This run uses the ASAP7 PDK with modified .lib files. The gates' delay, capacitance and power values were changed, so the results differ from those of the original ASAP7. The other PDK files (.lef, .gds, wire RC) are unchanged.

### config.mk
export PLATFORM = asap7
export DESIGN_NAME = writeback_regfile
export DESIGN_NICKNAME = d
export VERILOG_FILES = /design/src/rtl/writeback_regfile_pkg.sv /design/src/rtl/wb_queue.sv /design/src/rtl/writeback_regfile.sv
export SDC_FILE = /design/constraint.sdc
export NUM_CORES = 1
export LEC_CHECK = 0
export ABC_AREA = 1
export BC_NLDM_LIB_FILES = /design/modified/asap7sc7p5t_AO_RVT_FF_nldm_211120.lib /design/modified/asap7sc7p5t_INVBUF_RVT_FF_nldm_220122.lib /design/modified/asap7sc7p5t_OA_RVT_FF_nldm_211120.lib /design/modified/asap7sc7p5t_SIMPLE_RVT_FF_nldm_211120.lib /design/modified/asap7sc7p5t_SEQ_RVT_FF_nldm_220123.lib
export BUFFER_PORTS_ARGS = -buffer_cell BUFx2_ASAP7_75t_R
export CORE_MARGIN = 1
export CORE_UTILIZATION = 55
export CORNER = BC
export DETAILED_ROUTE_END_ITERATION = 16
export PLACE_DENSITY = 0.83
export SLEW_MARGIN = 20
export SYNTH_ARGS = -nofsm -noshare
export SYNTH_HDL_FRONTEND = slang
export SYNTH_SLANG_ARGS = --single-unit
### constraint.sdc
# times in ps, capacitances in fF
create_clock -name clock_i -period 514 [get_ports clock_i]
set_input_delay 51.4 -clock clock_i [delete_from_list [all_inputs] [get_ports clock_i]]
set_output_delay 51.4 -clock clock_i [all_outputs]
set_load 5 [all_outputs]
### src/rtl/writeback_regfile_pkg.sv
// Shared architecture definitions for the writeback register file: default widths,
// register count and the queued memory-writeback record.
package writeback_regfile_pkg;

  localparam int unsigned DWIDTH_DEF = 16;
  localparam int unsigned AWIDTH_DEF = 5;
  localparam int unsigned QDEPTH_DEF = 4;
  localparam int unsigned NUM_REGS   = 32;

  // The record is sized for the widest supported configuration; narrower
  // instances zero-extend into it and truncate back out.
  localparam int unsigned DWIDTH_MAX = 64;
  localparam int unsigned AWIDTH_MAX = 8;

  typedef struct packed {
    logic                  valid;
    logic [AWIDTH_MAX-1:0] addr;
    logic [DWIDTH_MAX-1:0] data;
  } wb_entry_t;

endpackage

### src/rtl/wb_queue.sv
// Memory-writeback FIFO with a separate occupancy count and invalidate-by-address,
// so a younger ALU write can cancel stale queued memory results.
module wb_queue
  import writeback_regfile_pkg::*;
#(
  parameter int unsigned DWIDTH = DWIDTH_DEF,
  parameter int unsigned AWIDTH = AWIDTH_DEF,
  parameter int unsigned QDEPTH = QDEPTH_DEF,
  localparam int unsigned CntW  = $clog2(QDEPTH + 1)
) (
  input  logic              clock_i,
  input  logic              reset_i,
  input  logic              push_i,
  input  logic [AWIDTH-1:0] push_addr_i,
  input  logic [DWIDTH-1:0] push_data_i,
  input  logic              pop_i,
  input  logic              inv_i,
  input  logic [AWIDTH-1:0] inv_addr_i,
  output logic [CntW-1:0]   count_o,
  output logic              empty_o,
  output logic              full_o,
  output logic              head_valid_o,
  output logic [AWIDTH-1:0] head_addr_o,
  output logic [DWIDTH-1:0] head_data_o
);

  localparam int unsigned PtrW = (QDEPTH > 1) ? $clog2(QDEPTH) : 1;
  localparam logic [PtrW-1:0] LastPtr = PtrW'(QDEPTH - 1);

  wb_entry_t       mem_q [QDEPTH];
  wb_entry_t       mem_d [QDEPTH];
  logic [PtrW-1:0] wr_ptr_q, wr_ptr_d;
  logic [PtrW-1:0] rd_ptr_q, rd_ptr_d;
  logic [CntW-1:0] count_q, count_d;
  logic            do_push, do_pop;

  function automatic logic [PtrW-1:0] ptr_inc(input logic [PtrW-1:0] ptr);
    return (ptr == LastPtr) ? '0 : ptr + 1'b1;
  endfunction

  assign empty_o      = (count_q == '0);
  assign full_o       = (count_q == CntW'(QDEPTH));
  assign count_o      = count_q;
  assign head_valid_o = mem_q[rd_ptr_q].valid;
  assign head_addr_o  = AWIDTH'(mem_q[rd_ptr_q].addr);
  assign head_data_o  = DWIDTH'(mem_q[rd_ptr_q].data);

  assign do_pop  = pop_i && !empty_o;
  assign do_push = push_i && (!full_o || do_pop);

  always_comb begin
    mem_d    = mem_q;
    wr_ptr_d = wr_ptr_q;
    rd_ptr_d = rd_ptr_q;
    count_d  = count_q;
    // Invalidate before pushing so an entry arriving this cycle survives.
    if (inv_i) begin
      for (int i = 0; i < QDEPTH; i++) begin
        if (mem_q[i].addr == AWIDTH_MAX'(inv_addr_i)) begin
          mem_d[i].valid = 1'b0;
        end
      end
    end
    if (do_pop) begin
      rd_ptr_d = ptr_inc(rd_ptr_q);
    end
    if (do_push) begin
      mem_d[wr_ptr_q].valid = 1'b1;
      mem_d[wr_ptr_q].addr  = AWIDTH_MAX'(push_addr_i);
      mem_d[wr_ptr_q].data  = DWIDTH_MAX'(push_data_i);
      wr_ptr_d              = ptr_inc(wr_ptr_q);
    end
    unique case ({do_push, do_pop})
      2'b10:   count_d = count_q + 1'b1;
      2'b01:   count_d = count_q - 1'b1;
      default: count_d = count_q;
    endcase
  end

  always_ff @(posedge clock_i) begin
    if (reset_i) begin
      mem_q    <= '{default: '0};
      wr_ptr_q <= '0;
      rd_ptr_q <= '0;
      count_q  <= '0;
    end else begin
      mem_q    <= mem_d;
      wr_ptr_q <= wr_ptr_d;
      rd_ptr_q <= rd_ptr_d;
      count_q  <= count_d;
    end
  end

endmodule

### src/rtl/writeback_regfile.sv
// Two-read register file with a never-stalled ALU writeback port and a queued
// memory writeback port; one register write per cycle, bypassed onto the reads.
module writeback_regfile
  import writeback_regfile_pkg::*;
#(
  parameter int unsigned DWIDTH = DWIDTH_DEF,
  parameter int unsigned AWIDTH = AWIDTH_DEF,
  parameter int unsigned QDEPTH = QDEPTH_DEF
) (
  input  logic              clock_i,
  input  logic              reset_i,
  input  logic              aluWbEnable_i,
  input  logic [AWIDTH-1:0] aluWbAddress_i,
  input  logic [DWIDTH-1:0] aluWbData_i,
  input  logic              memWbEnable_i,
  input  logic [AWIDTH-1:0] memWbAddress_i,
  input  logic [DWIDTH-1:0] memWbData_i,
  input  logic [AWIDTH-1:0] rdAddrA_i,
  input  logic [AWIDTH-1:0] rdAddrB_i,
  output logic [DWIDTH-1:0] rdDataA_o,
  output logic [DWIDTH-1:0] rdDataB_o,
  output logic              stall_o,
  output logic              overflow_o
);

  localparam int unsigned NumRegs = 1 << AWIDTH;
  localparam int unsigned CntW    = $clog2(QDEPTH + 1);

  logic [DWIDTH-1:0] regs_q [NumRegs];
  logic [DWIDTH-1:0] regs_d [NumRegs];
  logic              overflow_q, overflow_d;

  logic              alu_we, q_pop, mem_direct, mem_to_queue, q_push, mem_drop, q_inv;
  logic [CntW-1:0]   q_count;
  logic              q_empty, q_full, head_valid;
  logic [AWIDTH-1:0] head_addr;
  logic [DWIDTH-1:0] head_data;

  logic              wr_valid, wr_en;
  logic [AWIDTH-1:0] wr_addr;
  logic [DWIDTH-1:0] wr_data;

  // Everything presented during reset is discarded.
  assign alu_we       = aluWbEnable_i && !reset_i;
  assign q_pop        = !aluWbEnable_i && !q_empty && !reset_i;
  assign mem_direct   = memWbEnable_i && !aluWbEnable_i && q_empty && !reset_i;
  assign mem_to_queue = memWbEnable_i && !mem_direct && !reset_i;
  assign q_push       = mem_to_queue && (!q_full || q_pop);
  assign mem_drop     = mem_to_queue && q_full && !q_pop;
  assign q_inv        = alu_we && (aluWbAddress_i != '0);

  wb_queue #(
    .DWIDTH (DWIDTH),
    .AWIDTH (AWIDTH),
    .QDEPTH (QDEPTH)
  ) u_wb_queue (
    .clock_i      (clock_i),
    .reset_i      (reset_i),
    .push_i       (q_push),
    .push_addr_i  (memWbAddress_i),
    .push_data_i  (memWbData_i),
    .pop_i        (q_pop),
    .inv_i        (q_inv),
    .inv_addr_i   (aluWbAddress_i),
    .count_o      (q_count),
    .empty_o      (q_empty),
    .full_o       (q_full),
    .head_valid_o (head_valid),
    .head_addr_o  (head_addr),
    .head_data_o  (head_data)
  );

  // Single write port: ALU first, then the queue head, then a direct memory write.
  always_comb begin
    wr_valid = 1'b0;
    wr_addr  = '0;
    wr_data  = '0;
    if (alu_we) begin
      wr_valid = 1'b1;
      wr_addr  = aluWbAddress_i;
      wr_data  = aluWbData_i;
    end else if (q_pop) begin
      wr_valid = head_valid;
      wr_addr  = head_addr;
      wr_data  = head_data;
    end else if (mem_direct) begin
      wr_valid = 1'b1;
      wr_addr  = memWbAddress_i;
      wr_data  = memWbData_i;
    end
    wr_en = wr_valid && (wr_addr != '0);
  end

  always_comb begin
    regs_d = regs_q;
    if (wr_en) begin
      regs_d[wr_addr] = wr_data;
    end
  end

  always_comb begin
    if (rdAddrA_i == '0) begin
      rdDataA_o = '0;
    end else if (wr_en && (rdAddrA_i == wr_addr)) begin
      rdDataA_o = wr_data;
    end else begin
      rdDataA_o = regs_q[rdAddrA_i];
    end
  end

  always_comb begin
    if (rdAddrB_i == '0) begin
      rdDataB_o = '0;
    end else if (wr_en && (rdAddrB_i == wr_addr)) begin
      rdDataB_o = wr_data;
    end else begin
      rdDataB_o = regs_q[rdAddrB_i];
    end
  end

  assign overflow_d = overflow_q || mem_drop;
  assign overflow_o = overflow_q;
  assign stall_o    = (q_count >= CntW'(QDEPTH - 1));

  always_ff @(posedge clock_i) begin
    if (reset_i) begin
      regs_q     <= '{default: '0};
      overflow_q <= 1'b0;
    end else begin
      regs_q     <= regs_d;
      overflow_q <= overflow_d;
    end
  end

endmodule

### asap7_excerpts/config.mk
# Excerpt of asap7/config.mk
# The design's config.mk overrides what is set with ?=.
export DONT_USE_CELLS          = *x1p*_ASAP7* *xp*_ASAP7*
export DONT_USE_CELLS          += SDF* ICG*
export PLACE_DENSITY ?= 0.60
export MIN_ROUTING_LAYER       ?= M2
export MIN_CLK_ROUTING_LAYER   ?= M4
export MAX_ROUTING_LAYER       ?= M7
### asap7_excerpts/tech.lef
# Excerpt of asap7/lef/asap7_tech_1x_201209.lef
LAYER M1
  TYPE ROUTING ;
  DIRECTION VERTICAL ;
  PITCH 0.036 ;
  WIDTH 0.018 ;
END M1
LAYER M2
  TYPE ROUTING ;
  DIRECTION HORIZONTAL ;
  WIDTH 0.018 ;
  PITCH 0.045 0.036 ;
END M2
LAYER M3
  TYPE ROUTING ;
  DIRECTION VERTICAL ;
  PITCH 0.036 ;
  WIDTH 0.018 ;
END M3
LAYER M4
  TYPE ROUTING ;
  DIRECTION HORIZONTAL ;
  PITCH 0.048 ;
  WIDTH 0.024 ;
END M4
LAYER M5
  TYPE ROUTING ;
  DIRECTION VERTICAL ;
  PITCH 0.048 ;
  WIDTH 0.024 ;
END M5
LAYER M6
  TYPE ROUTING ;
  DIRECTION HORIZONTAL ;
  PITCH 0.064 ;
  WIDTH 0.032 ;
END M6
LAYER M7
  TYPE ROUTING ;
  DIRECTION VERTICAL ;
  PITCH 0.064 ;
  WIDTH 0.032 ;
  TYPE ROUTING ;
  DIRECTION VERTICAL ;
END M7
# Excerpt of asap7/lef/asap7sc7p5t_28_R_1x_220121a.lef
SITE asap7sc7p5t
  CLASS CORE ;
  SIZE 0.054 BY 0.270 ;
END asap7sc7p5t
### asap7_excerpts/setRC.tcl
# Excerpt of asap7/setRC.tcl
# Resistance in kohm and capacitance in fF, per um of wire. Final timing uses extracted values instead.
set_layer_rc -layer M2 -resistance 4.62311E-02 -capacitance 1.84542E-01
set_layer_rc -layer M3 -resistance 3.63251E-02 -capacitance 1.53955E-01
set_layer_rc -layer M4 -resistance 2.03083E-02 -capacitance 1.89434E-01
set_layer_rc -layer M5 -resistance 1.93005E-02 -capacitance 1.71593E-01
set_layer_rc -layer M6 -resistance 1.18619E-02 -capacitance 1.76146E-01
set_layer_rc -layer M7 -resistance 1.25311E-02 -capacitance 1.47030E-01
set_wire_rc -signal -resistance 3.23151E-02 -capacitance 1.73323E-01
set_wire_rc -clock -resistance 5.13971E-02 -capacitance 1.44549E-01
### asap7_excerpts/modified/cells.lib
/* Modified .lib (not the original ASAP7 values) */
/* An excerpt, not the whole library; the values are the modified ones that the flow read. It holds,
   for a selection of cell families, the type with the most instances after synthesis of run 1. It
   also covers part of the worst setup path after layout of run 1. Delay tables are given for some
   arcs of that path, cut to the rows and columns near its slews and loads. Of an arc's conditions,
   only those that set its delay on the path are kept. The other tables are samples, cut to their
   first index points. All files have the units and conditions of the first. Other cells, attributes
   and tables are omitted. */
/* /design/modified/asap7sc7p5t_AO_RVT_FF_nldm_211120.lib (modified) */
library (asap7sc7p5t_AO_RVT_FF_nldm_211120) {
  delay_model : table_lookup;
  capacitive_load_unit (1,ff);
  leakage_power_unit : "1pW";
  time_unit : "1ps";
  voltage_unit : "1V";
  input_threshold_pct_fall : 50;
  input_threshold_pct_rise : 50;
  nom_voltage : 0.77;
  output_threshold_pct_fall : 50;
  output_threshold_pct_rise : 50;
  slew_lower_threshold_pct_fall : 10;
  slew_lower_threshold_pct_rise : 10;
  slew_upper_threshold_pct_fall : 90;
  slew_upper_threshold_pct_rise : 90;
  lu_table_template (delay_template_7x7_x1) {
    variable_1 : input_net_transition;
    variable_2 : total_output_net_capacitance;
  }
  power_lut_template (power_template_7x7_x1) {
    variable_1 : input_transition_time;
    variable_2 : total_output_net_capacitance;
  }
  cell (AOI21x1_ASAP7_75t_R) {
    area : 0.11664;
    leakage_power () {
      value : 88.0639;
    }
    pin (Y) {
      direction : output;
      function : "(!A1 * !B) + (!A2 * !B)";
      timing () {
        related_pin : "A2";
        timing_sense : negative_unate;
        timing_type : combinational;
        cell_fall (delay_template_7x7_x1) {
          index_1 ("40, 80");
          index_2 ("1.44, 2.88, 5.76");
          values ( \
            "13.0181, 17.0372, 24.1916", \
            "15.9909, 21.1409, 29.6891" \
          );
        }
      }
      internal_power () {
        related_pin : "B";
        when : "(!A1 * !A2)";
        rise_power (power_template_7x7_x1) {
          index_1 ("5, 10, 20");
          index_2 ("0.36, 0.72, 1.44");
          values ( \
            "0.328048, 0.332878, 0.337898", \
            "0.322527, 0.325207, 0.329934", \
            "0.326815, 0.327773, 0.329493" \
          );
        }
      }
    }
    pin (A1) {
      direction : input;
      capacitance : 1.26459;
      rise_capacitance : 1.24775;
      fall_capacitance : 1.26459;
    }
    pin (A2) {
      direction : input;
      capacitance : 1.11157;
      rise_capacitance : 1.11062;
      fall_capacitance : 1.11157;
    }
    pin (B) {
      direction : input;
      capacitance : 1.26645;
      rise_capacitance : 1.26645;
      fall_capacitance : 1.26391;
    }
  }
}
/* /design/modified/asap7sc7p5t_INVBUF_RVT_FF_nldm_220122.lib (modified) */
library (asap7sc7p5t_INVBUF_RVT_FF_nldm_211120) {
  lu_table_template (delay_template_7x7_x1) {
    variable_1 : input_net_transition;
    variable_2 : total_output_net_capacitance;
  }
  cell (BUFx2_ASAP7_75t_R) {
    area : 0.0729;
    leakage_power () {
      value : 71.3225;
    }
    pin (Y) {
      direction : output;
      function : "A";
    }
    pin (A) {
      direction : input;
      capacitance : 0.582812;
      rise_capacitance : 0.582812;
      fall_capacitance : 0.582473;
    }
  }
  cell (BUFx6f_ASAP7_75t_R) {
    area : 0.1458;
    pin (Y) {
      direction : output;
      function : "A";
      timing () {
        related_pin : "A";
        timing_sense : positive_unate;
        timing_type : combinational;
        cell_fall (delay_template_7x7_x1) {
          index_1 ("5, 10, 20, 40");
          index_2 ("23.04, 46.08");
          values ( \
            "13.3732, 19.2899", \
            "14.4621, 20.3782", \
            "16.4124, 22.3442", \
            "19.4432, 25.3957" \
          );
        }
      }
    }
    pin (A) {
      direction : input;
      capacitance : 1.34649;
      rise_capacitance : 1.34649;
      fall_capacitance : 1.34292;
    }
  }
  cell (INVx1_ASAP7_75t_R) {
    area : 0.04374;
    leakage_power () {
      value : 25.1145;
    }
    pin (Y) {
      direction : output;
      function : "!A";
    }
    pin (A) {
      direction : input;
      capacitance : 0.615344;
      rise_capacitance : 0.61531;
      fall_capacitance : 0.615344;
    }
  }
  cell (INVx4_ASAP7_75t_R) {
    area : 0.08748;
    pin (Y) {
      direction : output;
      function : "!A";
      timing () {
        related_pin : "A";
        timing_sense : negative_unate;
        timing_type : combinational;
        cell_fall (delay_template_7x7_x1) {
          index_1 ("80, 160");
          index_2 ("46.08, 92.16");
          values ( \
            "31.8357, 48.4495", \
            "41.5457, 62.9124" \
          );
        }
      }
    }
    pin (A) {
      direction : input;
      capacitance : 2.33397;
      rise_capacitance : 2.33397;
      fall_capacitance : 2.33065;
    }
  }
}
/* /design/modified/asap7sc7p5t_OA_RVT_FF_nldm_211120.lib (modified) */
library (asap7sc7p5t_OA_RVT_FF_nldm_211120) {
  lu_table_template (delay_template_7x7_x1) {
    variable_1 : input_net_transition;
    variable_2 : total_output_net_capacitance;
  }
  power_lut_template (power_template_7x7_x1) {
    variable_1 : input_transition_time;
    variable_2 : total_output_net_capacitance;
  }
  cell (OAI21x1_ASAP7_75t_R) {
    area : 0.11664;
    leakage_power () {
      value : 80.5856;
    }
    pin (Y) {
      direction : output;
      function : "(!A1 * !A2) + (!B)";
      timing () {
        related_pin : "B";
        timing_sense : negative_unate;
        timing_type : combinational;
        when : "(!A1 * A2)";
        cell_rise (delay_template_7x7_x1) {
          index_1 ("20, 40, 80");
          index_2 ("1.44, 2.88, 5.76");
          values ( \
            "9.19427, 11.9939, 16.4611", \
            "12.1644, 15.9834, 21.9121", \
            "16.2197, 21.3076, 29.3568" \
          );
        }
      }
      internal_power () {
        related_pin : "B";
        when : "(!A1 * A2)";
        rise_power (power_template_7x7_x1) {
          index_1 ("5, 10");
          index_2 ("0.72, 1.44");
          values ( \
            "0.439364, 0.44786", \
            "0.429186, 0.434312" \
          );
        }
      }
    }
    pin (A1) {
      direction : input;
      capacitance : 1.05333;
      rise_capacitance : 1.05333;
      fall_capacitance : 1.04118;
    }
    pin (A2) {
      direction : input;
      capacitance : 0.917082;
      rise_capacitance : 0.915968;
      fall_capacitance : 0.917082;
    }
    pin (B) {
      direction : input;
      capacitance : 1.17206;
      rise_capacitance : 1.17153;
      fall_capacitance : 1.17206;
    }
  }
}
/* /design/modified/asap7sc7p5t_SIMPLE_RVT_FF_nldm_211120.lib (modified) */
library (asap7sc7p5t_SIMPLE_RVT_FF_nldm_250407) {
  lu_table_template (delay_template_7x7) {
    variable_1 : input_net_transition;
    variable_2 : total_output_net_capacitance;
  }
  cell (AND2x2_ASAP7_75t_R) {
    area : 0.08748;
    cell_leakage_power : 95.959;
    leakage_power () {
      value : 95.959;
    }
    pin (Y) {
      direction : output;
      function : "(A * B)";
    }
    pin (A) {
      direction : input;
      capacitance : 0.492008;
      rise_capacitance : 0.492008;
      fall_capacitance : 0.482185;
    }
    pin (B) {
      direction : input;
      capacitance : 0.502;
      rise_capacitance : 0.501241;
      fall_capacitance : 0.502;
    }
  }
  cell (AND3x2_ASAP7_75t_R) {
    area : 0.10206;
    pin (Y) {
      direction : output;
      function : "(A * B * C)";
      timing () {
        related_pin : "A";
        timing_sense : positive_unate;
        timing_type : combinational;
        cell_rise (delay_template_7x7) {
          index_1 ("10, 20");
          index_2 ("11.52, 23.04");
          values ( \
            "23.4897, 33.338", \
            "25.2358, 35.0748" \
          );
        }
      }
    }
    pin (A) {
      direction : input;
      capacitance : 0.56909;
      rise_capacitance : 0.568341;
      fall_capacitance : 0.56909;
    }
    pin (B) {
      direction : input;
      capacitance : 0.532731;
      rise_capacitance : 0.532731;
      fall_capacitance : 0.523174;
    }
    pin (C) {
      direction : input;
      capacitance : 0.561601;
      rise_capacitance : 0.561601;
      fall_capacitance : 0.551298;
    }
  }
  cell (NAND2x1_ASAP7_75t_R) {
    area : 0.08748;
    cell_leakage_power : 64.9903;
    leakage_power () {
      value : 64.9903;
    }
    pin (Y) {
      direction : output;
      function : "(!A) + (!B)";
    }
    pin (A) {
      direction : input;
      capacitance : 1.30557;
      rise_capacitance : 1.30557;
      fall_capacitance : 1.26483;
    }
    pin (B) {
      direction : input;
      capacitance : 1.30747;
      rise_capacitance : 1.30552;
      fall_capacitance : 1.30747;
    }
  }
  cell (NAND2x2_ASAP7_75t_R) {
    area : 0.1458;
    pin (Y) {
      direction : output;
      function : "(!A) + (!B)";
      timing () {
        related_pin : "A";
        timing_sense : negative_unate;
        timing_type : combinational;
        cell_rise (delay_template_7x7) {
          index_1 ("80, 160, 320");
          index_2 ("1.44, 2.88");
          values ( \
            "24.0548, 28.4083", \
            "33.9495, 39.7267", \
            "50.1383, 57.5636" \
          );
        }
      }
    }
    pin (A) {
      direction : input;
      capacitance : 2.5399;
      rise_capacitance : 2.5399;
      fall_capacitance : 2.46379;
    }
    pin (B) {
      direction : input;
      capacitance : 2.68833;
      rise_capacitance : 2.68372;
      fall_capacitance : 2.68833;
    }
  }
  cell (NOR2x1_ASAP7_75t_R) {
    area : 0.08748;
    cell_leakage_power : 38.0745;
    leakage_power () {
      value : 38.0745;
    }
    pin (Y) {
      direction : output;
      function : "(!A * !B)";
      timing () {
        related_pin : "A";
        timing_sense : negative_unate;
        timing_type : combinational;
        cell_rise (delay_template_7x7) {
          index_1 ("5, 10");
          index_2 ("0.72, 1.44");
          values ( \
            "6.17799, 7.89804", \
            "7.28769, 9.06264" \
          );
        }
      }
    }
    pin (A) {
      direction : input;
      capacitance : 1.03497;
      rise_capacitance : 1.00011;
      fall_capacitance : 1.03497;
    }
    pin (B) {
      direction : input;
      capacitance : 1.04898;
      rise_capacitance : 1.04898;
      fall_capacitance : 1.04712;
    }
  }
  cell (OR3x1_ASAP7_75t_R) {
    area : 0.08748;
    cell_leakage_power : 50.2366;
    leakage_power () {
      value : 50.2366;
    }
    pin (Y) {
      direction : output;
      function : "(A) + (B) + (C)";
      timing () {
        related_pin : "A";
        timing_sense : positive_unate;
        timing_type : combinational;
        cell_rise (delay_template_7x7) {
          index_1 ("5, 10, 20");
          index_2 ("0.72, 1.44, 2.88");
          values ( \
            "7.38929, 8.92891, 11.8147", \
            "8.43023, 9.9718, 12.8631", \
            "9.85206, 11.4158, 14.3468" \
          );
        }
      }
    }
    pin (A) {
      direction : input;
      capacitance : 0.627547;
      rise_capacitance : 0.627547;
      fall_capacitance : 0.626368;
    }
    pin (B) {
      direction : input;
      capacitance : 0.58866;
      rise_capacitance : 0.577402;
      fall_capacitance : 0.58866;
    }
    pin (C) {
      direction : input;
      capacitance : 0.620417;
      rise_capacitance : 0.607836;
      fall_capacitance : 0.620417;
    }
  }
  cell (XOR2x2_ASAP7_75t_R) {
    area : 0.16038;
    cell_leakage_power : 168.76;
    leakage_power () {
      value : 168.76;
    }
    pin (Y) {
      direction : output;
      function : "(A * !B) + (!A * B)";
      timing () {
        related_pin : "A";
        timing_sense : non_unate;
        timing_type : combinational;
        cell_rise (delay_template_7x7) {
          index_1 ("5, 10, 20");
          index_2 ("1.44, 2.88, 5.76");
          values ( \
            "16.1949, 18.0074, 21.0928", \
            "17.2236, 19.039, 22.1238", \
            "19.0127, 20.8297, 23.9164" \
          );
        }
      }
    }
    pin (A) {
      direction : input;
      capacitance : 1.20495;
      rise_capacitance : 1.11165;
      fall_capacitance : 1.20495;
    }
    pin (B) {
      direction : input;
      capacitance : 1.30891;
      rise_capacitance : 1.30891;
      fall_capacitance : 1.30099;
    }
  }
}
/* /design/modified/asap7sc7p5t_SEQ_RVT_FF_nldm_220123.lib (modified) */
library (asap7sc7p5t_SEQ_RVT_FF_nldm_220123) {
  lu_table_template (delay_template_7x7) {
    variable_1 : input_net_transition;
    variable_2 : total_output_net_capacitance;
  }
  power_lut_template (passive_power_template_7x1) {
    variable_1 : input_transition_time;
  }
  cell (DFFHQNx1_ASAP7_75t_R) {
    area : 0.2916;
    leakage_power () {
      value : 105.489;
    }
    pin (QN) {
      direction : output;
      function : "IQN";
      timing () {
        related_pin : "CLK";
        timing_sense : non_unate;
        timing_type : rising_edge;
        cell_rise (delay_template_7x7) {
          index_1 ("5, 10");
          index_2 ("0.72, 1.44, 2.88");
          values ( \
            "34.43, 37.8279, 43.3836", \
            "36.0344, 39.3917, 44.9536" \
          );
        }
      }
    }
    pin (CLK) {
      direction : input;
      capacitance : 0.621192;
      rise_capacitance : 0.615764;
      fall_capacitance : 0.621192;
      internal_power () {
        when : "(!D * !QN)";
        fall_power (passive_power_template_7x1) {
          index_1 ("5, 10");
          values ( \
            "1.02921, 1.0209" \
          );
        }
      }
    }
    pin (D) {
      direction : input;
      capacitance : 0.739406;
      rise_capacitance : 0.739406;
      fall_capacitance : 0.736915;
    }
    ff (IQN,IQNN) {
      clocked_on : "CLK";
      next_state : "!D";
    }
  }
}
# results with the modified .lib
* Word level (Yosys, flattened, before mapping)
Index checks and enable logic that the tools add are counted.
Operators by class: order comparisons 8, bitwise gates (word level) 5, add/sub/neg operators 4, equality and inequality tests 11, reductions and logical operators 34, mux-type cells 46
Operators with widths (count):
- 292-bit bitwise mux | 3
- 512-bit bitwise mux | 1
- 73-bit demux with 2-bit select | 3
- 292-bit 2-to-1 mux | 1
- 73-bit 2-to-1 mux | 3
- 16-bit 2-to-1 mux | 12
- 16-bit binary-select mux with 5-bit select | 2
- 73-bit binary-select mux with 2-bit select | 1
- 16-bit demux with 5-bit select | 1
- 72-bit 2-to-1 mux | 1
- 64-bit 2-to-1 mux | 1
- 8-bit by 5-bit equality test with 1-bit output | 4
- 1-bit logical AND | 19
- 6-bit >= comparator (second input constant) | 3
- 5-bit NOT with 6-bit output | 3
- 5-bit 2-to-1 mux | 3
- 1-bit 2-to-1 mux | 11
- 5-bit equality test | 2
- 5-bit logical NOT | 2
- 5-bit nonzero test | 2
- 2-bit equality test (second input constant) | 3
- 3-bit >= comparator (second input constant) | 2
- 1-bit logical NOT | 6
- 6-bit by 1-bit less-than comparator with 1-bit output (second input constant) | 1
- 13 further kinds | 18
Word-level totals: output and inout bits 34, input bits 56, bits in registers 812, logic and storage cells 156

* Longest topological paths before layout
Gate-level depths: netlist of run 1.
depth in word-level cells 13, mapped depth 15, depth with buffers taken out 11

* Hierarchy
From an unflattened synthesis of run 1, not the netlist that was laid out.
Unflattened totals: cells, all modules 4635, area, all modules 579.905 um2
By module, submodules not included:
- writeback_regfile | instances 1, cells each 4019, area each 502.077 um2, sequential area each 144.925 um2
- wb_queue | instances 1, cells each 616, area each 77.828 um2, sequential area each 27.702 um2

* Worst setup path after synthesis of run 1
OpenSTA, ideal clock, no wires.
path type input port to output port, start point in reset_i, end point out rdDataA_o[10], stages 14, data required time 462.6 ps, path buffers 4, path slack 253.9 ps, data arrival time 208.7 ps, path through BUFx4f INVx3 AND3x1 AND2x2 BUFx6f AOI21x1 AND2x4 AND2x4 AOI21x1 BUFx3 AND3x4 BUFx3 NOR2x1 NOR2x1
Between the ends: longest elaborated chain between the ends 10, elaborated cells between the ends (all ways) 19, classes of those cells 1 x eq/ne; 11 x mux; 7 x reduce/logical
Ends and longest elaborated chain:
- start, declared | line writeback_regfile.sv:11 | input logic reset_i,
- 1-bit logical NOT (*) | line writeback_regfile.sv:44, writeback_regfile.sv:45, writeback_regfile.sv:46
- 1-bit logical AND | line writeback_regfile.sv:46 | assign mem_direct = memWbEnable_i && !aluWbEnable_i && q_empty && !reset_i;
- 5-bit 2-to-1 mux | line writeback_regfile.sv:86 | end else if (mem_direct) begin
- 5-bit 2-to-1 mux | line writeback_regfile.sv:82 | end else if (q_pop) begin
- 5-bit 2-to-1 mux | line writeback_regfile.sv:78 | if (alu_we) begin
- 5-bit nonzero test | line writeback_regfile.sv:91 | wr_en = wr_valid && (wr_addr != '0);
- 1-bit logical AND | line writeback_regfile.sv:91
- 1-bit logical AND | line writeback_regfile.sv:104 | end else if (wr_en && (rdAddrA_i == wr_addr)) begin
- 16-bit 2-to-1 mux (*) | line writeback_regfile.sv:104
- 16-bit 2-to-1 mux (*) | line writeback_regfile.sv:102 | if (rdAddrA_i == '0) begin
- end, declared | line writeback_regfile.sv:20 | output logic [DWIDTH-1:0] rdDataA_o,
Mark *: on every way between the ends. The rest lies on a longest branch, timed or not.

* Worst setup path after layout of run 1
start point in reset_i, end point out rdDataA_o[3]
Same word-level chain as after synthesis.

* The excerpt's cells in the synthesized netlist of run 1
Cells by type:
- DFFHQNx1 | count 592, total area 172.627 um2
- OAI21x1 | count 537, total area 62.636 um2
- INVx1 | count 519, total area 22.701 um2
- AOI21x1 | count 438, total area 51.088 um2
- AND2x2 | count 417, total area 36.479 um2
- BUFx2 | count 414, total area 30.181 um2
- NOR2x1 | count 373, total area 32.630 um2
- NAND2x1 | count 49, total area 4.287 um2
- XOR2x2 | count 28, total area 4.491 um2
- OR3x1 | count 23, total area 2.012 um2
- BUFx6f | count 7, total area 1.021 um2
- AND3x2 | count 5, total area 0.510 um2
- NAND2x2 | count 3, total area 0.437 um2
- other types (21) | count 1468, total area 154.475 um2
- all cells | count 4873, total area 575.575 um2

* Worst setup path after layout of run 1, arc by arc
Loads are pin plus wire capacitance. Wire resistance can move a delay away from a plain table lookup.
Start of the path: path type input port to output port, input arrival 51.4 ps
Arc by arc:
- BUFx5 | arc A->Y, transitions rise->rise, wire delay to the input 0.0 ps, input transition 0.1 ps, output load 70.92 fF, cell delay 22.6 ps
- INVx4 | arc A->Y, transitions rise->fall, wire delay to the input 25.2 ps, input transition 97.7 ps, output load 69.41 fF, cell delay 27.2 ps
- NAND2x2 | arc A->Y, transitions fall->rise, wire delay to the input 22.5 ps, input transition 101.4 ps, output load 2.74 fF, cell delay 30.9 ps
- NOR2x2 | arc B->Y, transitions rise->fall, wire delay to the input 0.2 ps, input transition 32.5 ps, output load 15.30 fF, cell delay 26.6 ps
- OAI21x1 | arc B->Y, transitions fall->rise, wire delay to the input 2.8 ps, input transition 43.1 ps, output load 2.05 fF, cell delay 14.1 ps
- AND2x2 | arc A->Y, transitions rise->rise, wire delay to the input 0.2 ps, input transition 17.9 ps, output load 4.75 fF, cell delay 13.9 ps
- AND3x2 | arc A->Y, transitions rise->rise, wire delay to the input 0.3 ps, input transition 12.0 ps, output load 17.55 fF, cell delay 26.1 ps
- AOI21x1 | arc A2->Y, transitions rise->fall, wire delay to the input 2.5 ps, input transition 40.5 ps, output load 2.16 fF, cell delay 15.0 ps
- BUFx6f | arc A->Y, transitions fall->fall, wire delay to the input 0.1 ps, input transition 19.8 ps, output load 45.56 fF, cell delay 15.4 ps
- AND3x4 | arc B->Y, transitions fall->fall, wire delay to the input 22.6 ps, input transition 73.7 ps, output load 28.71 fF, cell delay 28.7 ps
- AND2x2 | arc A->Y, transitions fall->fall, wire delay to the input 11.0 ps, input transition 43.9 ps, output load 1.12 fF, cell delay 15.9 ps
- NOR2x1 | arc A->Y, transitions fall->rise, wire delay to the input 0.1 ps, input transition 5.5 ps, output load 0.88 fF, cell delay 6.6 ps
- BUFx2 | arc A->Y, transitions rise->rise, wire delay to the input 0.1 ps, input transition 9.7 ps, output load 5.19 fF, cell delay 12.5 ps
At the end point: data arrival time 395.1 ps, data required time 462.6 ps, path slack 67.5 ps

# results with the modified .lib
==> results_dict.tcl, run 1 <==
set metrics [dict create \
    setup_violations 0 \
    clkSinkCount 592 \
    r2r_cells 12 \
    cts_tree "done" \
    hold-path-endpoint "u_wb_queue.mem_q[13]$_SDFFE_PP0P_" \
    yosys_warnings 1 \
    cts_resized 0 \
    drcViolationCount 0 \
    clock_skew_ps 7.894 \
    gp_congestion 0.6311 \
    ys_seq_area_share_pct 29.99 \
    r2r_start "u_wb_queue.rd_ptr_q[1]$_SDFFE_PP0P_" \
    status "completed" \
    max-clock-path-buffers 3 \
    die_h_um 34.35 \
    worst_slew_pin_slew_ps 299.0 \
    dieArea_mm2 0.001180 \
    core_mm2 0.001038 \
    max_freq_ghz 2.240 \
    ir_drop_mv 6.264 \
    wl_per_cell_um 3.158 \
    worst_ep_arrival_time_ps 395 \
    wl_mm 15.58 \
    pin_count 90 \
    yosysTopAreaCellShare_pct 29.99 \
    slew_headroom_pct 6.564 \
    rows 119 \
    hold_path.class "in2reg" \
    synth_area_leader_cell "DFFHQNx1" \
    r2r_setup_slack_ps 187 \
    rsz0062_at_grt "false" \
    die_w_um 34.35 \
    max_cap_viol_count 0 \
    diodes 0 \
    areaGrowthSynthToFinish_pct 0.3266 \
    grt_pass1_wl_mm 22.92 \
    synthesis.nets 4929 \
    grt_pass1_vias 38690 \
    totalPowerFinal_mw 4.939 \
    ys_top_cells_by_area "DFFHQNx1 30%, OAI21x1 11%, AOI21x1 8.9%" \
    finalHoldViolations 0 \
    syn_avg_cell_area_um2 0.1181 \
    nets 4666 \
    clock-root-buffer "BUFx8" \
    start_util_pct 55.47 \
    grt_max_degree 110 \
    cp-startpoint "reset_i" \
    setup-tns-final_ps 0 \
    timing.rr.end "regs_q[347]$_SDFFE_PP0P_" \
    ys_seq_elements 592 \
    syn-cell-area_um2 575.6 \
    viasPerCell 8.968 \
    crit_type "in2out" \
    slew_viol_final 0 \
    postCtsSetupBuffers 0 \
    period_needed_ps 446.5 \
    end_kind "primary output" \
    min_path_cells 3 \
    insertion_delay_ps 50 \
    required_ps 463 \
    syn_inst 4873 \
    drive_above_1_share_pct 23.55 \
    min_from "memWbData_i[13]" \
    cts_hold_buf 0 \
    drt-initial-drc-count 1025 \
    cts_buffers 35 \
    dr.pass1.iters 5 \
    num_vias 44250 \
    cts_max_level 2 \
    path_clk_slew_ps 19 \
    grt_overflow 0 \
    dp_hpwl_mm 10.06 \
    cp-start-kind "input port" \
    io_buffers 89 \
    power_density_mw_per_mm2 8553 \
    power.leakage_nw 320.1 \
    synth.distinct_cells 34 \
    track_usage_pct 15.40 \
    post-route-period-util_pct 86.86 \
    ant_nets 0 \
    path_max_fanout 63 \
]
[cells in the mapped netlist, drive strengths merged]
library cell,count
AND2,421
AND3,304
AND4,104
AO21,358
AO22,48
AO221,6
AOI21,438
AOI211,98
AOI22,58
AOI221,16
BUF,480
DFFHQN,592
INV,528
NAND2,52
NOR2,374
NOR3,30
OA21,366
OA22,2
OAI21,537
OAI22,2
OR2,8
OR3,23
XOR2,28
[logic make-up after synthesis]
kind of cell	synth area share, %
AO/OA/AOI/OAI	38.05
AND/OR/NAND/NOR	20.78
buffers and inverters	10.40
flip-flops	29.99
XOR/XNOR	0.7802
[worst max-delay path, stage by stage]
cell	delay [ps]
BUFx5	23
INVx4	27
NAND2x2	31
NOR2x2	27
OAI21x1	14
AND2x2	14
AND3x2	26
AOI21x1	15
BUFx6f	15
AND3x4	29
AND2x2	16
NOR2x1	7
BUFx2	13
[per-stage QoR]
step / instances / setup WS, ps / hold slack, ps / instance area (µm²) / util, %
after detailed placement: 4871 / 123.4 / 40.68 / 563.6 / 54.32
after global routing: 4934 / 74.58 / 12.08 / 577.5 / 55.66
after CTS: 4934 / 123.4 / 9.987 / 577.5 / 55.66
final: 4934 / 67.53 / 12.20 / 577.5 / 55.66
after global placement: 4871 / 128.2 / 40.29 / 563.6 / 54.32
after floorplan: 4873 / 253.9 / 39.72 / 575.6 / -
[metal layers]
| metal | wire [µm] | GRT usage [%] | vias up |
|---|---|---|---|
| M1 | - | - | 15860 |
| M3 | 7393 | 30.82 | 4314 |
| M5 | 546 | 3.501 | 30 |
| M6 | 43 | 0.2486 | 6 |
| M4 | 2847 | 5.637 | 445 |
| M2 | 4735 | 35.11 | 23600 |
| M7 | 16 | 0.07960 | - |
[worst max-delay path by stage]
stage                          endpoint  slack [ps]  cells past startpoint
final                      rdDataA_o[3]          68                     13
after global routing       rdDataA_o[1]          75                     13
after CTS                 rdDataB_o[11]         123                     13
after detailed placement  rdDataB_o[11]         123                     13
after global placement     rdDataB_o[4]         128                     13
after floorplan           rdDataA_o[10]         254                     14
[power by group]
part           internal [mW]  switching [mW]  total [mW]  leakage (nW)
registers               2.51          0.0166        2.53          68.3
logic                  0.313           0.515       0.828           241
clock network          0.830           0.753        1.58          10.6
[flip-flops by register name, summed over array words and instances, names as in the netlist]
signal,count
regs_q,496
u_wb_queue.mem_q,88
overflow_o,1
u_wb_queue.rd_ptr_q,2
u_wb_queue.wr_ptr_q,2
u_wb_queue.count_o,3
[layout by cell type (no fill, tap or decap), types with 48 or more instances in the layout]
cell type,count
DFFHQNx1,592
OAI21x1,537
INVx1,518
AOI21x1,438
AND2x2,417
NOR2x1,371
OA21x2,366
AO21x1,358
AND3x1,297
AND4x1,104
AOI211x1,98
BUFx2,87
BUFx3,72
AOI22x1,58
NAND2x1,48
AO22x1,48
[cell type report]
cell class,instances,area (µm²)
Clock inverter,25,2.406
Timing Repair Buffer,180,15.67
Tap cell,298,8.690
Multi-Input combinational cell,3273,343.3
Clock buffer,38,11.46
Fill cell,5071,460.1
Sequential cell,592,172.6
Inverter,528,23.31
No activity file was read; power rests on OpenSTA's default activity.
==> run 2: changes to the inputs <==
--- a/config.mk
+++ b/config.mk
@@ -13,6 +13,7 @@
 export CORNER = BC
 export DETAILED_ROUTE_END_ITERATION = 16
 export PLACE_DENSITY = 0.83
+export REMOVE_ABC_BUFFERS = 1
 export SLEW_MARGIN = 20
 export SYNTH_ARGS = -nofsm -noshare
 export SYNTH_HDL_FRONTEND = slang
# results with the modified .lib
==> run 2 against run 1 <==
Net effect: cell count down 0.47%; final area fell by 0.39%; wire length is 1.4% lower; register-to-register slack lost 83 ps; worst hold slack gained 1.8 ps; power shrank 1.2%; non-clock buffer count decreased by 14; clock skew down 0.51 ps; largest cell class unchanged.
==> results_dict.tcl, run 2 (same netlist as run 1, synthesis figures left out) <==
set metrics [dict create \
    insertion_delay_ps 49 \
    design_area_um2 575.2 \
    regArea_um2 172.6 \
    cts_hold_buf 0 \
    largest_register "regs_q" \
    setup_violations 0 \
    wl_per_cell_um 3.127 \
    dieArea_mm2 0.001180 \
    totalPowerFinal_mw 4.878 \
    grt_pass1_vias 37920 \
    max_freq_ghz 2.284 \
    cp-start-kind "flop" \
    die_h_um 34.35 \
    rsz0062_at_grt "false" \
    hold-path-endpoint "u_wb_queue.mem_q[12]$_SDFFE_PP0P_" \
    max_cap_viol_count 0 \
    hold_path.class "in2reg" \
    cts_tree "done" \
    final_core_util_pct 55.44 \
    diodes 0 \
    status "completed" \
    rows 119 \
    pin_count 90 \
    final_common_cell "DFFHQNx1" \
    min_from "memWbData_i[12]" \
    end_kind "primary output" \
    post-route-period-util_pct 85.16 \
    r2r_start "u_wb_queue.rd_ptr_q[0]$_SDFFE_PP0P_" \
    swShare_pct 25.55 \
    timing.rr.end "regs_q[328]$_SDFFE_PP0P_" \
    setup_slack_ps 76.26 \
    nFillCells 5086 \
    drt-initial-drc-count 788 \
    cp_slowest_cell "AND3x1" \
    max-clock-path-buffers 3 \
    required_ps 463 \
    period_needed_ps 437.7 \
    ant_nets 0 \
    dr.pass1.iters 7 \
    track_usage_pct 15.01 \
    multi_input_area_um2 343.3 \
    dp_hpwl_mm 9.640 \
    pre_cts_ws_ps 99.34 \
    drcViolationCount 0 \
    start_util_pct 55.47 \
    path_clk_slew_ps 14 \
    power.leakage_nw 318.3 \
    p_clk_share_pct 31.3 \
    mostFrequentLayoutCells "592 x DFFHQNx1, 537 x OAI21x1, 522 x INVx1" \
    p_switching_mw 1.246 \
    min_path_cells 3 \
    ir_drop_mv 5.963 \
    path_max_fanout 48 \
    p_seq_share_pct 51.9 \
    r2r_setup_slack_ps 105 \
    clock_skew_ps 7.380 \
    cts_resized 0 \
    slew_headroom_pct 18.84 \
    cts_buffers 34 \
    die_w_um 34.35 \
    num_vias 44110 \
    postCtsSetupBuffers 0 \
    intPower_mw 3.631 \
    dpl_cell_area_um2 561.8 \
    wl_mm 15.36 \
    io_buffers 89 \
    grt_pass1_wl_mm 22.35 \
    core_mm2 0.001038 \
    clkSinkCount 592 \
    power_density_mw_per_mm2 8481 \
    cp_cell_sequence "BUFx3, INVx2, AND2x2, NOR2x1, OAI21x1, AND2x2, AND3x2, AOI21x1, AND3x1, NOR2x1, NOR2x1, BUFx2" \
    slew_viol_final 0 \
    nets 4651 \
    r2r_cells 13 \
    p_comb_share_pct 16.8 \
    crit_type "reg2out" \
    worst_slew_pin_slew_ps 259.7 \
    clock-root-buffer "BUFx8" \
    areaGrowthSynthToFinish_pct -0.06845 \
    viasPerCell 8.982 \
    grt_max_degree 109 \
    gp_congestion 0.6340 \
    cp_common_cell "NOR2x1" \
    grt_overflow 0 \
    drive_above_1_share_pct 23.09 \
    worst_ep_arrival_time_ps 386 \
    cts_max_level 2 \
    critPathMaxStageDelay_ps 52 \
    finalHoldViolations 0 \
    largest_reg_flops 496 \
]
-- run 2: per-layer routing --
metal | vias to the layer above | wire, µm | part of all wire (%) | track usage (%)
M2 | 23730 | 4786 | 31 | 34.51
M3 | 4165 | 7490 | 49 | 30.89
M7 | - | 21 | 0.14 | 0.1826
M5 | 18 | 546 | 3.6 | 3.585
M6 | 4 | 19 | 0.12 | 0
M1 | 15820 | - | - | -
M4 | 375 | 2491 | 16 | 3.952
-- run 2: per-stage QoR --
step           cells  hold WS [ps]  setup TNS (ps)
3_5_place_dp    4855         40.25               0
5_1_grt         4911         14.59               0
4_1_cts         4909         13.09               0
2_1_floorplan   4393         39.75          -19624
3_3_place_gp    4855         40.22               0
6_report        4911         14.03               0
-- run 2: critical path: cells and delay by family, from the launching register on --
family                 cells  cell delay [ps]
AOI/OAI and AO/OA          2               27
buffers and inverters      3               76
DFF                        1               36
and+or+nand+nor            7              150
-- run 2: final cells by class --
type                            count  share of cell area [%]
Clock buffer                       38                   1.992
Clock inverter                     16                  0.2155
Sequential cell                   592                   30.01
Timing Repair Buffer              166                   2.532
Tap cell                          298                   1.511
Multi-Input combinational cell   3273                   59.68
Inverter                          528                   4.053
-- run 2: how the worst max path moves through the flow --
stage | to | slack (ps) | start
after floorplan | regs_q[320]$_SDFFE_PP0P_ | -215 | reset_i
after detailed placement | rdDataB_o[14] | 99 | reset_i
final | rdDataB_o[6] | 76 | u_wb_queue.rd_ptr_q[0]$_SDFFE_PP0P_
after CTS | rdDataB_o[14] | 90 | u_wb_queue.rd_ptr_q[0]$_SDFFE_PP0P_
after global routing | rdDataB_o[14] | 67 | u_wb_queue.rd_ptr_q[0]$_SDFFE_PP0P_
after global placement | regs_q[24]$_SDFFE_PP0P_ | 104 | reset_i
-- run 2: power by group through the flow --
stage	logic (mW)	registers [mW]	clock network, mW
2_1_floorplan	0.590	2.60	0
3_3_place_gp	0.792	2.60	0
3_5_place_dp	0.799	2.60	0
4_1_cts	0.800	2.54	1.51
5_1_grt	0.835	2.53	1.56
6_report	0.820	2.53	1.53
==> run 3: changes to the inputs <==
--- a/config.mk
+++ b/config.mk
@@ -8,6 +8,7 @@
 export ABC_AREA = 1
 export BC_NLDM_LIB_FILES = /design/modified/asap7sc7p5t_AO_RVT_FF_nldm_211120.lib /design/modified/asap7sc7p5t_INVBUF_RVT_FF_nldm_220122.lib /design/modified/asap7sc7p5t_OA_RVT_FF_nldm_211120.lib /design/modified/asap7sc7p5t_SIMPLE_RVT_FF_nldm_211120.lib /design/modified/asap7sc7p5t_SEQ_RVT_FF_nldm_220123.lib
 export BUFFER_PORTS_ARGS = -buffer_cell BUFx2_ASAP7_75t_R
+export CAP_MARGIN = 25
 export CORE_MARGIN = 1
 export CORE_UTILIZATION = 55
 export CORNER = BC
@@ -17,4 +18,6 @@
 export SLEW_MARGIN = 20
 export SYNTH_ARGS = -nofsm -noshare
 export SYNTH_HDL_FRONTEND = slang
+export SYNTH_HIERARCHICAL = 1
+export SYNTH_MINIMUM_KEEP_SIZE = 0
 export SYNTH_SLANG_ARGS = --single-unit
# results with the modified .lib
==> run 3 against run 2 <==
Net effect: global-route usage is 0.18 points higher; flip-flop and latch count is the same; count of clock-buffer cells in the layout grew 3; final area grew 1.2%; synthesized cell count is 4.9% lower; wire length up 1.2%.
==> results_dict.tcl, run 3 <==
set metrics [dict create \
    hold_path.class "in2reg" \
    clock-root-buffer "BUFx8" \
    ys_seq_elements 592 \
    synth_common_cells "627 x AO21x1, 592 x DFFHQNx1, 499 x AND3x1" \
    syn-cell-area_um2 579.9 \
    clkSinkCount 592 \
    wl_m3_mm 7.489 \
    setup_slack_ps 61.89 \
    die_h_um 34.47 \
    cp-start-kind "flop" \
    ys.flop_type "DFFHQNx1" \
    top_layer_used "M7" \
    final_core_util_pct 55.91 \
    areaGrowthSynthToFinish_pct 0.3671 \
    final_common_cell "AO21x1" \
    rows 119 \
    slew_headroom_pct 2.340 \
    synth_area_leader_cell "DFFHQNx1" \
    path_clk_slew_ps 12 \
    drive_above_1_share_pct 18.94 \
    core_mm2 0.001041 \
    max_freq_ghz 2.212 \
    syn_inst 4635 \
    grt_overflow 0 \
    largest_reg_flops 496 \
    dieArea_mm2 0.001188 \
    power_density_mw_per_mm2 8590 \
    die_w_um 34.47 \
    finalHoldViolations 0 \
    worst_slew_pin_slew_ps 312.5 \
    gp_congestion 0.6117 \
    ys_top_cells_by_area "DFFHQNx1 30%, AOI211x1 13%, AO21x1 9.5%" \
    crit_type "reg2out" \
    intPower_mw 3.731 \
    post-route-period-util_pct 87.96 \
    num_vias 44080 \
    slew_viol_final 0 \
    insertion_delay_ps 47 \
    cts_hold_buf 0 \
    track_usage_pct 15.19 \
    grt_max_degree 115 \
    worst_ep_arrival_time_ps 401 \
    cts_max_level 2 \
    p_comb_share_pct 16.7 \
    period_needed_ps 452.1 \
    swShare_pct 25.38 \
    drt-initial-drc-count 1031 \
    io_buffers 89 \
    max-clock-path-buffers 3 \
    clock_skew_ps 6.508 \
    design_area_um2 582.0 \
    max_cap_viol_count 0 \
    wl_mm 15.53 \
    status "completed" \
    dp_hpwl_mm 9.519 \
    viasPerCell 9.417 \
    cp_cell_sequence "INVx2, AO21x1, AO21x1, NAND2x1, AND4x1, NOR2x1, AND2x2, AND3x2, AOI21x1, BUFx3, AND3x2, NOR2x1, NOR2x2, BUFx2" \
    yosys_warnings 33 \
    synth.most_common_cell "AO21x1" \
    wl_per_cell_um 3.319 \
    dr.pass1.iters 4 \
    cts_buffers 35 \
    start_util_pct 55.71 \
    pin_count 90 \
    m2Wirelength_mm 4.888 \
    ir_drop_mv 6.905 \
    cts_tree "done" \
    nets 4413 \
    syn_avg_cell_area_um2 0.1251 \
    path_delay_family "simple AND/OR/NAND/NOR gates" \
    ant_nets 0 \
    path_buf_inv 3 \
    pre_cts_ws_ps 117.8 \
    yosysTopAreaCellShare_pct 29.77 \
    p_clk_share_pct 32.9 \
    path_max_fanout 52 \
    dpl_cell_area_um2 566.6 \
    grt_pass1_wl_mm 22.85 \
    synth.distinct_cells 33 \
    p_switching_mw 1.269 \
    synthArstFlopShare_pct 0 \
    power.leakage_nw 302.0 \
    end_kind "primary output" \
    postCtsSetupBuffers 0 \
    m4_wirelength_mm 2.677 \
    ys_seq_area_share_pct 29.77 \
    diodes 0 \
    largest_register "regs_q" \
    cp_slowest_cell "DFFHQNx1" \
    cts_resized 0 \
    mostFrequentLayoutCells "627 x AO21x1, 592 x DFFHQNx1, 499 x AND3x1" \
    required_ps 463 \
    critPathMaxStageDelay_ps 42 \
    p_seq_share_pct 50.5 \
    setup_violations 0 \
    grt_pass1_vias 38230 \
    rsz0062_at_grt "false" \
    drcViolationCount 0 \
]
[run 3: cell count changes after synthesis, sizes merged, moves of 48 or more]
cell    previous run  this run
AO22              48         0
AO21             358       627
AND3             304       581
AOI22             58         0
AOI21            438       315
OAI21            537       382
NOR2             374       258
OA21             366         8
NAND2             52       194
AOI211            98       429
INV              528       234
[run 3: worst min-delay path, stage by stage]
cell and delay (ps):
BUFx2 8, INVx1 9, NAND2x1 7, AND3x2 8
[run 3: layout make-up]
class                   count  area (µm²)
well taps                 298       8.690
multi-input cells        3312       356.0
clock inverters            22       2.974
inverters                 234       11.02
fillers                  4968       459.0
repair buffers            182       18.25
flip-flops and latches    592       172.6
clock buffers              41       12.42
[run 3: logic make-up (layout without fill, tap and decap cells)]
family,count (synthesis),count (layout),share of synthesized area (%)
flip-flops,592,592,29.77
AO/OA/AOI/OAI,1778,1778,37.14
XOR/XNOR,33,33,0.9127
buffers and inverters,731,479,8.835
AND/OR/NAND/NOR,1501,1501,23.34
[run 3: per-stage QoR]
stage	total power, mW	std cells	TNS (ps)	hold slack [ps]
2_1_floorplan	3.186	4138	-1866	36.43
3_3_place_gp	3.395	4607	0	37.33
3_5_place_dp	3.405	4618	0	37.94
4_1_cts	4.975	4681	0	20.20
5_1_grt	5.052	4681	0	20.62
6_report	5.000	4681	0	24.36
[run 3: worst paths after layout]
kind                            cells past startpoint                                 end                                start  slack [ps]
worst max register to register                     13            regs_q[362]$_SDFFE_PP0P_  u_wb_queue/rd_ptr_q[0]$_SDFFE_PP0P_         155
worst min register to register                      1            regs_q[258]$_SDFFE_PP0P_             regs_q[258]$_SDFFE_PP0P_          38
worst max-delay path                               14                        rdDataB_o[9]  u_wb_queue/rd_ptr_q[0]$_SDFFE_PP0P_          62
worst min-delay path                                4  u_wb_queue/mem_q[147]$_SDFFE_PP0P_                       memWbData_i[1]          24
[run 3: power by group through the flow]
| stage | Clock (mW) | Combinational, mW | Sequential (mW) |
|---|---|---|---|
| 2_1_floorplan | 0 | 0.591 | 2.59 |
| 3_5_place_dp | 0 | 0.809 | 2.60 |
| 4_1_cts | 1.63 | 0.811 | 2.53 |
| 3_3_place_gp | 0 | 0.799 | 2.60 |
| 5_1_grt | 1.68 | 0.850 | 2.52 |
| 6_report | 1.64 | 0.833 | 2.52 |
[run 3: per-layer routing]
layer | GRT usage, % | vias to the layer above
M7 | 0 | -
M6 | 0 | 2
M5 | 3.087 | 4
M4 | 4.836 | 285
M3 | 30.39 | 4343
M2 | 35.78 | 23860
M1 | - | 15590
